## src/rtl/fetch_unit_if.sv

```systemverilog
// Instruction-memory request/response channel between the fetch stage and imem.
// One request may be outstanding; responses return in order.
interface fetch_unit_if #(
    parameter int XLEN = 32
);
    logic            req;
    logic [XLEN-1:0] addr;
    logic            ready;
    logic            rvalid;
    logic [31:0]     rdata;

    modport master (
        output req,
        output addr,
        input  ready,
        input  rvalid,
        input  rdata
    );

    modport slave (
        input  req,
        input  addr,
        output ready,
        output rvalid,
        output rdata
    );
endinterface

```

## src/rtl/fetch_unit.sv

```systemverilog
// Instruction-fetch stage with IF/ID register: owns the PC, keeps one imem request
// in flight, and parks a single response in a side buffer while decode is stalled.
module fetch_unit #(
    parameter int              XLEN      = 32,
    parameter logic [XLEN-1:0] RESET_PC  = '0,
    parameter logic [31:0]     NOP_INSTR = 32'h0000_0013
) (
    input  logic            clk,
    input  logic            reset,
    input  logic            stall,
    input  logic            redirect,
    input  logic [XLEN-1:0] redirect_pc,
    fetch_unit_if.master    imem,
    output logic            ifid_valid,
    output logic [XLEN-1:0] ifid_pc,
    output logic [31:0]     ifid_instr
);

    typedef enum logic [1:0] {
        S_REQ  = 2'd0,
        S_WAIT = 2'd1,
        S_KILL = 2'd2
    } state_t;

    state_t          state_q;
    state_t          state_d;
    logic [XLEN-1:0] pc_p0;
    logic [XLEN-1:0] req_pc_p0;
    logic [XLEN-1:0] buf_pc_p0;
    logic [31:0]     buf_instr_p0;
    logic            vld_buf_p0;
    logic            hs;
    logic            take;

    function automatic logic [XLEN-1:0] align_pc(input logic [XLEN-1:0] a);
        return {a[XLEN-1:2], 2'b00};
    endfunction

    function automatic logic [XLEN-1:0] incr_pc(input logic [XLEN-1:0] a);
        return a + XLEN'(4);
    endfunction

    assign imem.req  = (state_q == S_REQ) && !vld_buf_p0 && !reset;
    assign imem.addr = pc_p0;
    assign hs        = imem.req && imem.ready;
    // Only a WAIT-state response on the correct path is ever kept.
    assign take      = imem.rvalid && (state_q == S_WAIT) && !redirect;

    always_ff @(posedge clk or posedge reset) begin
        if (reset) begin
            state_q <= S_REQ;
        end else begin
            state_q <= state_d;
        end
    end

    always_comb begin
        state_d = state_q;
        unique case (state_q)
            S_REQ: begin
                if (hs) begin
                    state_d = redirect ? S_KILL : S_WAIT;
                end
            end
            S_WAIT: begin
                if (imem.rvalid) begin
                    state_d = S_REQ;
                end else if (redirect) begin
                    state_d = S_KILL;
                end
            end
            S_KILL: begin
                if (imem.rvalid) begin
                    state_d = S_REQ;
                end
            end
            default: state_d = S_REQ;
        endcase
    end

    // IF stage: PC and side buffer control
    always_ff @(posedge clk or posedge reset) begin
        if (reset) begin
            pc_p0      <= RESET_PC;
            vld_buf_p0 <= 1'b0;
        end else begin
            if (redirect) begin
                pc_p0 <= align_pc(redirect_pc);
            end else if (hs) begin
                pc_p0 <= incr_pc(pc_p0);
            end

            if (redirect) begin
                vld_buf_p0 <= 1'b0;
            end else if (stall) begin
                if (take) begin
                    vld_buf_p0 <= 1'b1;
                end
            end else begin
                vld_buf_p0 <= 1'b0;
            end
        end
    end

    always_ff @(posedge clk) begin
        if (hs) begin
            req_pc_p0 <= pc_p0;
        end
        if (take && stall) begin
            buf_pc_p0    <= req_pc_p0;
            buf_instr_p0 <= imem.rdata;
        end
    end

    // IF/ID boundary
    always_ff @(posedge clk or posedge reset) begin
        if (reset) begin
            ifid_valid <= 1'b0;
            ifid_pc    <= '0;
            ifid_instr <= NOP_INSTR;
        end else if (redirect) begin
            ifid_valid <= 1'b0;
            ifid_instr <= NOP_INSTR;
        end else if (!stall) begin
            if (vld_buf_p0) begin
                ifid_valid <= 1'b1;
                ifid_pc    <= buf_pc_p0;
                ifid_instr <= buf_instr_p0;
            end else if (take) begin
                ifid_valid <= 1'b1;
                ifid_pc    <= req_pc_p0;
                ifid_instr <= imem.rdata;
            end else begin
                ifid_valid <= 1'b0;
                ifid_instr <= NOP_INSTR;
            end
        end
    end

endmodule

```

## src/flat_wrapper.sv

```systemverilog
// flat-port wrapper written by rule: the top's interface ports become plain ports
module fetch_unit_flat 
#(
    parameter int              XLEN      = 32,
    parameter logic [XLEN-1:0] RESET_PC  = '0,
    parameter logic [31:0]     NOP_INSTR = 32'h0000_0013
)
  (clk, reset, stall, redirect, redirect_pc, ifid_valid, ifid_pc, ifid_instr, imem_req, imem_addr, imem_ready, imem_rvalid, imem_rdata);
  fetch_unit_if #(.XLEN(XLEN)) imem_i ();
  input  logic clk;
  input  logic reset;
  input  logic stall;
  input  logic redirect;
  input  logic [XLEN-1:0] redirect_pc;
  output logic ifid_valid;
  output logic [XLEN-1:0] ifid_pc;
  output logic [31:0] ifid_instr;
  output wire logic [$bits(imem_i.req)-1:0] imem_req;
  output wire logic [$bits(imem_i.addr)-1:0] imem_addr;
  input wire logic [$bits(imem_i.ready)-1:0] imem_ready;
  input wire logic [$bits(imem_i.rvalid)-1:0] imem_rvalid;
  input wire logic [$bits(imem_i.rdata)-1:0] imem_rdata;
  assign imem_req = imem_i.req;
  assign imem_addr = imem_i.addr;
  assign imem_i.ready = imem_ready;
  assign imem_i.rvalid = imem_rvalid;
  assign imem_i.rdata = imem_rdata;
  fetch_unit #(.XLEN(XLEN), .RESET_PC(RESET_PC), .NOP_INSTR(NOP_INSTR)) u_core (.clk(clk), .reset(reset), .stall(stall), .redirect(redirect), .redirect_pc(redirect_pc), .imem(imem_i), .ifid_valid(ifid_valid), .ifid_pc(ifid_pc), .ifid_instr(ifid_instr));
endmodule
```

## config.mk

```make
export PLATFORM = ihp-sg13g2
export DESIGN_NAME = fetch_unit_flat
export DESIGN_NICKNAME = d
export VERILOG_FILES = /design/src/rtl/fetch_unit_if.sv /design/src/rtl/fetch_unit.sv /design/src/flat_wrapper.sv
export SDC_FILE = /design/constraint.sdc
export NUM_CORES = 1
export LEC_CHECK = 0
export BUFFER_PORTS_ARGS = -buffer_cell sg13g2_buf_1
export CAP_MARGIN = 20
export CORE_UTILIZATION = 25
export DETAILED_ROUTE_END_ITERATION = 12
export PLACE_DENSITY = 0.4
export SLEW_MARGIN = 20
export SYNTH_ARGS = -nofsm -noshare
export SYNTH_HDL_FRONTEND = slang
export SYNTH_SLANG_ARGS = --single-unit
```

## constraint.sdc

```tcl
create_clock -name clk -period 5.1 [get_ports clk]
set_input_delay 0.51 -clock clk [delete_from_list [all_inputs] [get_ports clk]]
set_output_delay 0.51 -clock clk [all_outputs]
set_load 0.02 [all_outputs]
```

* Word-level counts from Yosys, hierarchy flattened
Cells that the tools add are included.
Widths: inputs -> output; s select.
** Word-level totals
- Flip-flop bits (word level) :: 196
- Bits in latches :: 0
- Bits in writable memories :: 0
- ROM bits :: 0
- Bits of input ports :: 70
- Output and inout bits :: 98
- Logic and storage cells :: 54
- Memories kept :: 0
** Cells by class
- Add/sub/neg operators :: 1
- Multiply operators :: 0
- Div/mod/pow operators :: 0
- Magnitude comparators :: 0
- Equal/unequal tests :: 7
- Shifts and indexed selects :: 0
- Multiplexer cells :: 21
- Bitwise gates (word level) :: 2
- Reduce and logical (&&, ||, !) cells :: 14
** Operators by type and width (number)
- $mux 32 :: 8
- $add 32x3->32 const B :: 1
- $mux 2 :: 5
- $mux 1 :: 7
- $logic_and 1x1->1 :: 6
- $pmux 2 s3 :: 1
- $reduce_and 3->1 :: 2
- $ne 2x1->1 const B :: 2
- $reduce_bool 2->1 :: 2
- $logic_not 1->1 :: 3
- $ne 3x1->1 const B :: 1
- $ne 3x3->1 const B :: 1
- $eq 2x1->1 const B :: 1
- $eq 2x2->1 const B :: 1
- $logic_not 2->1 :: 1
- $ne 2x2->1 const B :: 1
- $not 1->1 :: 2

* Longest topological paths before layout
Gate-level depths: netlist (run 1).
- Depth after elaboration :: 7
- Mapped depth :: 9
- Depth with buffers taken out :: 5

* Worst setup path before layout (run 1)
OpenSTA, ideal clock, no wires.
- Path kind :: in2reg
- From :: in reset
- To :: reg u_core.pc_p0[26] (netlist: u_core.imem.addr[26])
- Data arrival time :: 1.375 ns
- Data required time :: 4.972 ns
- Path slack :: 3.597 ns
- Cell stages on the path :: 8
- Cells stage by stage :: or4_1 > buf_4 > nor4_2 > buf_8 > buf_8 > nand3_1 > xor2_1 > o21ai_1
** Between the ends
- Word-level cells in the longest chain between the ends :: 4
** Ends and longest elaborated chain
- start, declared :: line flat_wrapper.sv:11 : input logic reset;
- $logic_not 1->1 :: line fetch_unit.sv:43 : assign imem.req = (state_q == S_REQ) && !vld_buf_p0 && !reset;
- $logic_and 1x1->1 :: line fetch_unit.sv:43
- $logic_and 1x1->1 :: line fetch_unit.sv:45 : assign hs = imem.req && imem.ready;
- $reduce_bool 2->1 (no line)
- end signal, assigned :: line fetch_unit.sv:88 : pc_p0 <= align_pc(redirect_pc);
- end signal, assigned :: line fetch_unit.sv:90 : pc_p0 <= incr_pc(pc_p0);
- end, declared :: line fetch_unit.sv:27 : logic [XLEN-1:0] pc_p0;
Every way passes these cells.
A chain may end at the register's enable or synchronous reset.

* Final worst setup path (run 1)
- From :: in redirect
- To :: reg u_core.buf_pc_p0[26]
** Between the ends
- Word-level cells in the longest chain between the ends :: 3
** Ends and longest elaborated chain
- start, declared :: line flat_wrapper.sv:13 : input logic redirect;
- $logic_not 1->1 :: line fetch_unit.sv:47 : assign take = imem.rvalid && (state_q == S_WAIT) && !redirect;
- $logic_and 1x1->1 :: line fetch_unit.sv:47
- $logic_and 1x1->1 :: line fetch_unit.sv:109 : if (take && stall) begin
- end signal, assigned :: line fetch_unit.sv:110 : buf_pc_p0 <= req_pc_p0;
- end, declared :: line fetch_unit.sv:29 : logic [XLEN-1:0] buf_pc_p0;
Every way passes these cells.

==> impl_metrics.csv, run 1 <==
group,metric,value,unit
synthesis,ys_seq_area_frac,0.608,
critical_path,crit_arrival,2210,ps
min_path,whs_path_depth,3,
floorplanning,die_y,281,um
synthesis,netlist_area,15100,sq um
floorplanning,die_w,281,um
pwr,ir_drop,0.00306,V
sta,drv_fanout,1,
clocking,cts.sinks,188,
critical_path,crit_required,5350,ps
floorplanning,placementRows,64,
finish,diodes,0,
synthesis,synth_top_flop_cell,"dfrbpq_1",
clocking,clk_pin_slew_worst_paths,30,ps
min_path,hold_path_class,"primary input to flip-flop",
critical_path,r2r_start,"u_core.state_q[0]",
global_routing,grtUsageTotal,0.0519,
min_path,min-delay-start,"redirect_pc[21]",
synthesis,synthDistinctLibCells,29,
finish,drive_gt1_frac,0.0526,
critical_path,cp_slowest_cell,"buf_1",
sta,finalSetupTns,0,ps
sta,hold_viol_final,0,
global_routing,grt_pass1_wl,46.6,mm
sta,post-route-min-period,1960,ps
placed_design,dpl.hpwl,23.8,mm
sta,slew_headroom,0.850,
critical_path,reg2reg_slack,3360,ps
route,drc,0,
global_routing,antenna_found_initial,0,
finish,area_delta_synth_final,22.8,%
floorplanning,tapCellCount,0,
clocking,postCtsSetupBuffers,0,
global_routing,grt_pass1_vias,6343,
route,totalWireLength,30.7,mm
critical_path,reg2reg_depth,9,
route,postRouteAntennaNets,0,
clocking,cts-buffers-inserted,49,
finish,final_util,0.313,
synthesis,synthTopCellsByCount,"188 x dfrbpq_1, 121 x mux2_1, 62 x a21oi_1",
synthesis,netlist_instances,717,
clocking,post_cts_resize_count,0,
placed_design,portBuffers,161,
clocking,clockRootBuffer,"buf_8",
route,avgViaCountPerCell,5.43,
sta,fmax,510,MHz
sta,setup_viol,0,
min_path,hold_end,"u_core.imem.addr[21]",
sta,tightest_slew,376,ps
route,wire_per_inst,29.4,um
clocking,worstSkewPairLatency,380,ps
sta,fin_crit_sh,0.384,
pwr,power_density,239,nW/um^2
synthesis,yosys.area.top_type,"dfrbpq_1",
synthesis,synth.area.top_cells,"dfrbpq_1 61%, mux2_1 15%, a21oi_1 3.7%",
floorplanning,initial_core_util,0.255,
finish,fillCellCount,3895,
critical_path,path_class,"primary input to flip-flop",
sta,drv_slew,0,
run,cap_violations,0,
synthesis,yosysWarnings,1,
clocking,ctsHoldBuffers,0,
synthesis,avgSynthCellArea,21.1,sq um
placed_design,place_congestion,0.509,
clocking,clk_path_buf_depth,3,
pwr,leakage,2650,nW
critical_path,worstSetupStartpointType,"primary input",
synthesis,yosysMostFrequentCell,"dfrbpq_1",
critical_path,cp_slowest_stage_delay,300,ps
synthesis,synth.ff_latch_count,188,
route,initialDrtViolationCount,159,
critical_path,r2r-end,"u_core.ifid_instr[21]",
floorplanning,num_io_pins,168,
synthesis,synth_top_area_frac,0.608,
critical_path,crit_buf_inv,4,
global_routing,grt_max_degree,17,
critical_path,crit_path_end_kind,"flip-flop",
clocking,h-tree-depth,5,
route,num_vias,5680,
critical_path,cp_max_fo,8,
finish,nets,1114,
route,drt-pass1-iter-count,4,
critical_path,crit_top_cell,"buf_1",
status,violations,"fanout limit",
critical_path,critPathTopFamily,"buffers and inverters",
clocking,cts_tree,"done",
floorplanning,core,59500,sq um
critical_path,crit_chain,"buf_1, nor2b_1, and3_1, buf_1, buf_1, buf_1, mux2_1",
sta,finClkSkew,5.78,ps
sta,rsz0062_at_grt,"no",
global_routing,grt-ovfl-total,0,
status,status,"finished, violations left",
floorplanning,dieArea,79000,sq um
-- where the power goes --
group          internal, W  switching (W)
logic             0.000230       0.000253
clock network     0.000933       0.000460
registers          0.00243       0.000130
total              0.00360       0.000843
-- flip-flops by register name, indices dropped and copies added (netlist names) --
| signal | flops |
|---|---|
| u_core.buf_instr_p0 | 32 |
| u_core.buf_pc_p0 | 30 |
| u_core.ifid_instr | 32 |
| u_core.ifid_pc | 30 |
| u_core.ifid_valid | 1 |
| u_core.imem.addr | 30 |
| u_core.req_pc_p0 | 30 |
| u_core.state_q | 2 |
| u_core.vld_buf_p0 | 1 |
-- worst register-to-register path: cells and delay by family, from the launching register on --
| family | cells | stage delay [ps] |
|---|---|---|
| flip-flops | 1 | 200 |
| AND/OR/NAND/NOR | 2 | 350 |
| buffers and inverters | 5 | 870 |
| AO/OA/AOI/OAI | 2 | 210 |
-- layout make-up --
| cell class | instances | area (sq um) | area share |
|---|---|---|---|
| flip-flops and latches | 188 | 9210 | 0.495 |
| multi-input cells | 432 | 5230 | 0.281 |
| repair buffers | 236 | 1710 | 0.0921 |
| clock buffers | 49 | 1500 | 0.0809 |
| tie cells | 96 | 697 | 0.0375 |
| inverters | 41 | 223 | 0.0120 |
| clock inverters | 4 | 21.8 | 0.00117 |
-- cells by family after synthesis --
kind of cell,count (synthesis),share of synthesized area
AOI/OAI and AO/OA,130,0.0820
other,2,0.000959
muxes,121,0.145
and+or+nand+nor,152,0.0904
buffers and inverters,95,0.0455
xor gates and xnor gates,29,0.0278
DFF,188,0.608
-- metal layers --
metal   wire length [um]  share of wire  GRT usage
Metal2             16000           0.52      0.119
Metal3             14700           0.48     0.0914
Metal5                 0              0          0
Metal4                62         0.0020          0
-- through the flow --
stage	area (sq um)	power [W]	hold slack [ps]	setup WS [ps]	instances
3_3_place_gp	17100	0.00308	290	2670	993
3_5_place_dp	17100	0.00309	282	2640	993
6_report	18600	0.00444	293	3140	1046
5_1_grt	18600	0.00464	256	2930	1046
2_1_floorplan	15800	0.00289	259	2730	811
4_1_cts	18600	0.00451	258	3050	1046
-- worst max path at each step --
| stage | from | cells after the start | slack [ps] | end |
|---|---|---|---|---|
| 6_report | redirect | 7 | 3140 | u_core.buf_pc_p0[26] |
| 5_1_grt | redirect | 7 | 2930 | u_core.buf_pc_p0[25] |
| 4_1_cts | redirect | 7 | 3050 | u_core.buf_pc_p0[26] |
| 3_5_place_dp | redirect | 7 | 2640 | u_core.buf_pc_p0[27] |
| 3_3_place_gp | redirect | 7 | 2670 | u_core.buf_pc_p0[24] |
| 2_1_floorplan | reset | 1 | 2730 | u_core.ifid_instr[0] |
-- placed cells by master (no fill, tap or decap), drive strengths merged --
cell    Yosys  layout
buf        54     285
dfrbpq    188     188
mux2      121     121
tiehi       1      92
a21oi      62      62
inv        41      45
nand2      37      37
o21ai      34      34
nor2b      33      33
a22oi      33      33
nor2       33      33
xor2       23      23
nand3      17      17
nand4      11      11
xnor2       6       6
and3        5       5
tielo       1       4
nor4        3       3
and2        3       3
nand2b      3       3
nor3        3       3
or4         2       2
and4        2       2
a21o        1       1
No activity file was read; power rests on OpenSTA's default activity.
==> inputs of run 2 (changes only) <==
Settings changed: PLACE_DENSITY 0.4 to 0.42.
Clock period 5.1 ns to 1.8 ns, I/O delays scaled along.
==> impl_metrics.csv, run 2 (synthesis gave the netlist of run 1 again) <==
group,metric,value,unit
min_path,min-delay-start,"imem_rdata[8]",
global_routing,metal4_usage,0,
clocking,clk_path_buf_depth,3,
route,avgViaCountPerCell,5.39,
sta,holdWs,43.9,ps
critical_path,crit_arrival,1770,ps
route,totalWireLength,32.0,mm
route,wire_per_inst,28.6,um
floorplanning,placementRows,64,
global_routing,grt_pass1_wl,48.6,mm
floorplanning,core,59500,sq um
floorplanning,die_y,281,um
critical_path,cp-startpoint,"u_core.vld_buf_p0",
finish,area_delta_synth_final,30.1,%
route,drt-pass1-iter-count,4,
finish,drive_gt1_frac,0.0600,
critical_path,cp-endpoint,"u_core.imem.addr[30]",
floorplanning,dieArea,79000,sq um
finish,reg_top3,"u_core.buf_instr_p0 (32), u_core.ifid_instr (32)",
clocking,cts.sinks,188,
route,postRouteAntennaNets,0,
floorplanning,die_w,281,um
sta,slew_headroom,0.879,
critical_path,worstSetupStartpointType,"flip-flop",
clocking,clk_pin_slew_worst_paths,30,ps
sta,fmax,663,MHz
sta,drv_fanout,1,
global_routing,grtUsageTotal,0.0539,
critical_path,cp_slowest_cell,"or4_1",
global_routing,top_usage_layer,"Metal2",
finish,diodes,0,
critical_path,cp_max_fo,7,
run,cap_violations,0,
global_routing,grt-ovfl-total,0,
pwr,power_density,645,nW/um^2
global_routing,grt_max_degree,17,
critical_path,cp_slowest_stage_delay,330,ps
sta,hold_viol_final,0,
critical_path,crit_chain,"or4_1, nor4_2, buf_2, buf_2, nand3_1, xnor2_1, mux2_1",
pwr,leakage,2600,nW
route,num_vias,6023,
pwr,ir_drop,0.00526,V
clocking,postCtsSetupBuffers,0,
floorplanning,num_io_pins,168,
placed_design,portBuffers,161,
critical_path,crit_top_cell,"buf_2",
critical_path,r2r_start,"u_core.vld_buf_p0",
finish,final_util,0.331,
sta,setup_viol,0,
clocking,ctsHoldBuffers,59,
placed_design,dpl.hpwl,24.1,mm
critical_path,reg2reg_slack,290,ps
critical_path,crit_path_end_kind,"flip-flop",
placed_design,dp_slack,265,ps
finish,final_common_cell,"buf_1",
sta,tightest_slew,302,ps
floorplanning,initial_core_util,0.255,
critical_path,reg2reg_depth,7,
placed_design,place_area,17200,sq um
finish,design_area,19700,sq um
min_path,hold_path_class,"primary input to flip-flop",
sta,finalSetupTns,0,ps
placed_design,place_congestion,0.510,
finish,nets,1185,
status,status,"finished, violations left",
clocking,cts-buffers-inserted,49,
sta,drv_slew,0,
global_routing,antenna_found_initial,0,
sta,fin_ws,292,ps
status,violations,"fanout limit",
floorplanning,tapCellCount,0,
sta,rsz0062_at_grt,"no",
clocking,clockRootBuffer,"buf_8",
route,initialDrtViolationCount,159,
clocking,worstSkewPairLatency,380,ps
clocking,h-tree-depth,5,
critical_path,r2r-end,"u_core.imem.addr[30]",
global_routing,grt_util_metal3,0.0958,
finish,final_cell_mix,"235 x buf_1, 188 x dfrbpq_1, 121 x mux2_1",
global_routing,gr-usage-metal2,0.122,
critical_path,path_class,"flip-flop to flip-flop",
clocking,post_cts_resize_count,0,
sta,post-route-min-period,1510,ps
sta,fin_crit_sh,0.838,
route,drc,0,
clocking,cts_tree,"done",
critical_path,crit_required,2060,ps
global_routing,grt_pass1_vias,6703,
sta,finClkSkew,11.6,ps
[run 2: cell types whose count changed in the layout (fill, tap and decap cells not counted)]
| cell | previous run | this run |
|---|---|---|
| dlygate4sd3_1 | 0 | 61 |
| buf_2 | 0 | 9 |
| buf_1 | 236 | 235 |
| buf_4 | 0 | 1 |
| buf_8 | 33 | 34 |
| inv_1 | 45 | 44 |
| inv_2 | 0 | 1 |
[run 2: power by group]
part	total [W]	switching [W]	internal, W
Clock	0.00399	0.00134	0.00265
Combinational	0.00145	0.000729	0.000725
Sequential	0.00726	0.000369	0.00689
Total	0.0127	0.00244	0.0103
[run 2: how the worst min path moves through the flow]
| stage | endpoint | slack [ps] | depth (start not counted) |
|---|---|---|---|
| 2_1_floorplan | u_core.state_q[0] | 260 | 1 |
| 3_3_place_gp | u_core.state_q[0] | 280 | 1 |
| 3_5_place_dp | u_core.state_q[0] | 290 | 1 |
| 4_1_cts | u_core.buf_instr_p0[5] | 1 | 2 |
| 5_1_grt | u_core.buf_instr_p0[8] | 3 | 2 |
| 6_report | u_core.buf_instr_p0[8] | 40 | 2 |
[run 2: area by class of cell]
type                       count  area [sq um]
clock inverter                 4          21.8
tie                           96           697
sequential                   188          9210
multi-input combinational    432          5230
timing repair buffer         307          2820
clock buffer                  49          1500
fill                        3806         39700
inverter                      41           225
[run 2: through the flow]
| stage | instances | total power (W) |
|---|---|---|
| 6_report | 1117 | 0.0127 |
| 5_1_grt | 1117 | 0.0133 |
| 4_1_cts | 1115 | 0.0129 |
| 3_5_place_dp | 1003 | 0.00874 |
| 3_3_place_gp | 1003 | 0.00873 |
| 2_1_floorplan | 811 | 0.00817 |
[run 2: worst max-delay path, delay by kind of cell, from the launching register on]
family	cells	cell delay (ps)
flip-flops	1	250
multiplexers	1	110
AND/OR/NAND/NOR	3	640
XOR/XNOR	1	130
buffers and inverters	2	270
[run 2: metal layers]
layer / vias to the layer above / wire length (um)
Metal3: 24 / 15400
Metal5: - / 0
Metal4: 0 / 146
Metal1: 3322 / -
Metal2: 2677 / 16400
==> inputs of run 3 (changes only) <==
Clock period 1.8 ns to 1.2 ns, I/O delays scaled along.
==> impl_metrics.csv, run 3 (synthesis gave the netlist of run 1 again) <==
group,metric,value,unit
clocking,cts_tree,"done",
sta,rsz0062_at_grt,"yes",
floorplanning,placementRows,64,
clocking,h-tree-depth,5,
route,wl_metal2,17.6,mm
finish,fillCellCount,3761,
sta,fin_ws,-132,ps
critical_path,crit_path_end_kind,"flip-flop",
critical_path,critPathTopFamily,"simple AND/OR/NAND/NOR gates",
floorplanning,die_w,281,um
status,status,"finished, violations left",
route,wl_metal3,15.9,mm
placed_design,dpl.hpwl,25.5,mm
global_routing,antenna_found_initial,0,
global_routing,grt_pass1_vias,6912,
sta,drv_slew,0,
finish,design_area,21200,sq um
finish,seqCellArea,9220,sq um
critical_path,crit_top_cell,"buf_8",
finish,final_cell_mix,"239 x buf_1, 184 x dfrbpq_1, 121 x mux2_1",
floorplanning,num_io_pins,168,
floorplanning,core,59500,sq um
critical_path,worstSetupStartpointType,"flip-flop",
sta,setup_viol,39,
status,violations,"fanout limit, setup timing",
global_routing,grtUsageTotal,0.0568,
placed_design,place_congestion,0.509,
placed_design,dp_slack,-202,ps
route,drt-pass1-iter-count,4,
floorplanning,initial_core_util,0.255,
pwr,leakage,2550,nW
critical_path,crit_required,1470,ps
route,wl_metal4,61,um
finish,reg_top3,"u_core.buf_instr_p0 (32), u_core.ifid_instr (32)",
critical_path,crit_buf_inv,2,
critical_path,reg2reg_slack,-130,ps
critical_path,path_class,"flip-flop to flip-flop",
route,postRouteAntennaNets,0,
sta,tightest_slew,267,ps
min_path,hold_path_class,"primary input to asynchronous set/reset pin",
run,cap_violations,0,
clocking,clk_pin_slew_worst_paths,30,ps
global_routing,grt-ovfl-total,0,
placed_design,place_area,18200,sq um
clocking,cts-buffers-inserted,49,
finish,diodes,0,
route,avgViaCountPerCell,5.31,
sta,fmax,751,MHz
route,wire_per_inst,28.4,um
floorplanning,die_y,281,um
global_routing,grt_max_degree,17,
route,initialDrtViolationCount,215,
sta,finClkSkew,5.07,ps
finish,multi_input_area,5250,sq um
finish,nets,1249,
finish,area_delta_synth_final,39.8,%
global_routing,grt_pass1_wl,50.7,mm
floorplanning,tapCellCount,0,
critical_path,crit_chain,"or4_1, nor4_2, buf_8, buf_8, nand4_1, xnor2_1, mux2_1",
critical_path,r2r-end,"u_core.imem.addr[29]",
critical_path,r2r_start,"u_core.state_q[0]",
sta,fin_crit_sh,1.11,
sta,hold_viol_final,0,
clocking,clk_path_buf_depth,3,
route,drc,0,
clocking,clockRootBuffer,"buf_8",
floorplanning,dieArea,79000,sq um
clocking,cts.sinks,188,
placed_design,portBuffers,161,
pwr,power_density,911,nW/um^2
critical_path,crit_arrival,1600,ps
critical_path,cp_slowest_cell,"or4_1",
critical_path,cp_max_fo,7,
critical_path,cp_slowest_stage_delay,240,ps
route,num_vias,6282,
pwr,ir_drop,0.00925,V
sta,post-route-min-period,1330,ps
sta,drv_fanout,1,
critical_path,reg2reg_depth,7,
finish,final_common_cell,"buf_1",
route,totalWireLength,33.6,mm
clocking,worstSkewPairLatency,380,ps
sta,slew_headroom,0.893,
finish,drive_gt1_frac,0.118,
[run 3: power by group]
part | switching (W) | total [W] | internal [W]
logic | 0.00122 | 0.00245 | 0.00123
registers | 0.000495 | 0.0108 | 0.0103
clock network | 0.00202 | 0.00600 | 0.00398
total | 0.00373 | 0.0193 | 0.0156
[run 3: worst register-to-register path, stage delays in order (launching register included)]
cell and delay, ps:
dfrbpq_1 170, or4_1 240, nor4_2 230, buf_8 150, buf_8 80, nand4_1 120, xnor2_1 130, mux2_1 110
[run 3: through the flow]
step | hold WS, ps | power (W) | std cells | TNS, ps | utilization
after floorplan | 219 | 0.0123 | 811 | -7.20 | -
after global placement | 284 | 0.0133 | 1056 | -14680 | 0.306
after detailed placement | 283 | 0.0133 | 1056 | -14490 | 0.306
after CTS | 89.7 | 0.0195 | 1177 | -7120 | 0.354
after global routing | 83.6 | 0.0201 | 1182 | -13380 | 0.356
final | 86.1 | 0.0193 | 1182 | -1830 | 0.356
[run 3: worst max-delay path by stage]
stage,startpoint,end,slack (ps),cells past startpoint
final,u_core.state_q[0],u_core.imem.addr[29],-130,7
after global routing,u_core.state_q[0],u_core.imem.addr[22],-240,7
after CTS,u_core.state_q[0],u_core.imem.addr[29],-150,7
after detailed placement,u_core.state_q[0],u_core.ifid_pc[7],-200,9
after global placement,u_core.state_q[0],u_core.ifid_pc[6],-200,9
after floorplan,u_core.vld_buf_p0,u_core.imem.addr[26],-6,9
[run 3: layout make-up]
class | count | area share
Sequential cell | 188 | 0.435
Multi-Input combinational cell | 432 | 0.248
Timing Repair Buffer | 371 | 0.200
Clock buffer | 50 | 0.0714
Clock inverter | 4 | 0.00103
Tie cell | 96 | 0.0329
Inverter | 41 | 0.0109
[run 3: per-layer routing]
layer	vias up	global-route usage	part of all wire
Metal5	-	0	0
Metal4	0	0	0.0018
Metal3	18	0.0976	0.47
Metal2	2797	0.133	0.52
Metal1	3467	-	-
[run 3: what timing repair did]
| action | CTS | global route |
|---|---|---|
| pin swaps | 5 | 7 |
| hold buffers | 62 | 0 |
| hold endpoints to repair | 71 | 0 |
| setup buffers | 6 | 5 |
| setup endpoints to repair | 145 | 153 |
| resized for setup | 33 | 13 |
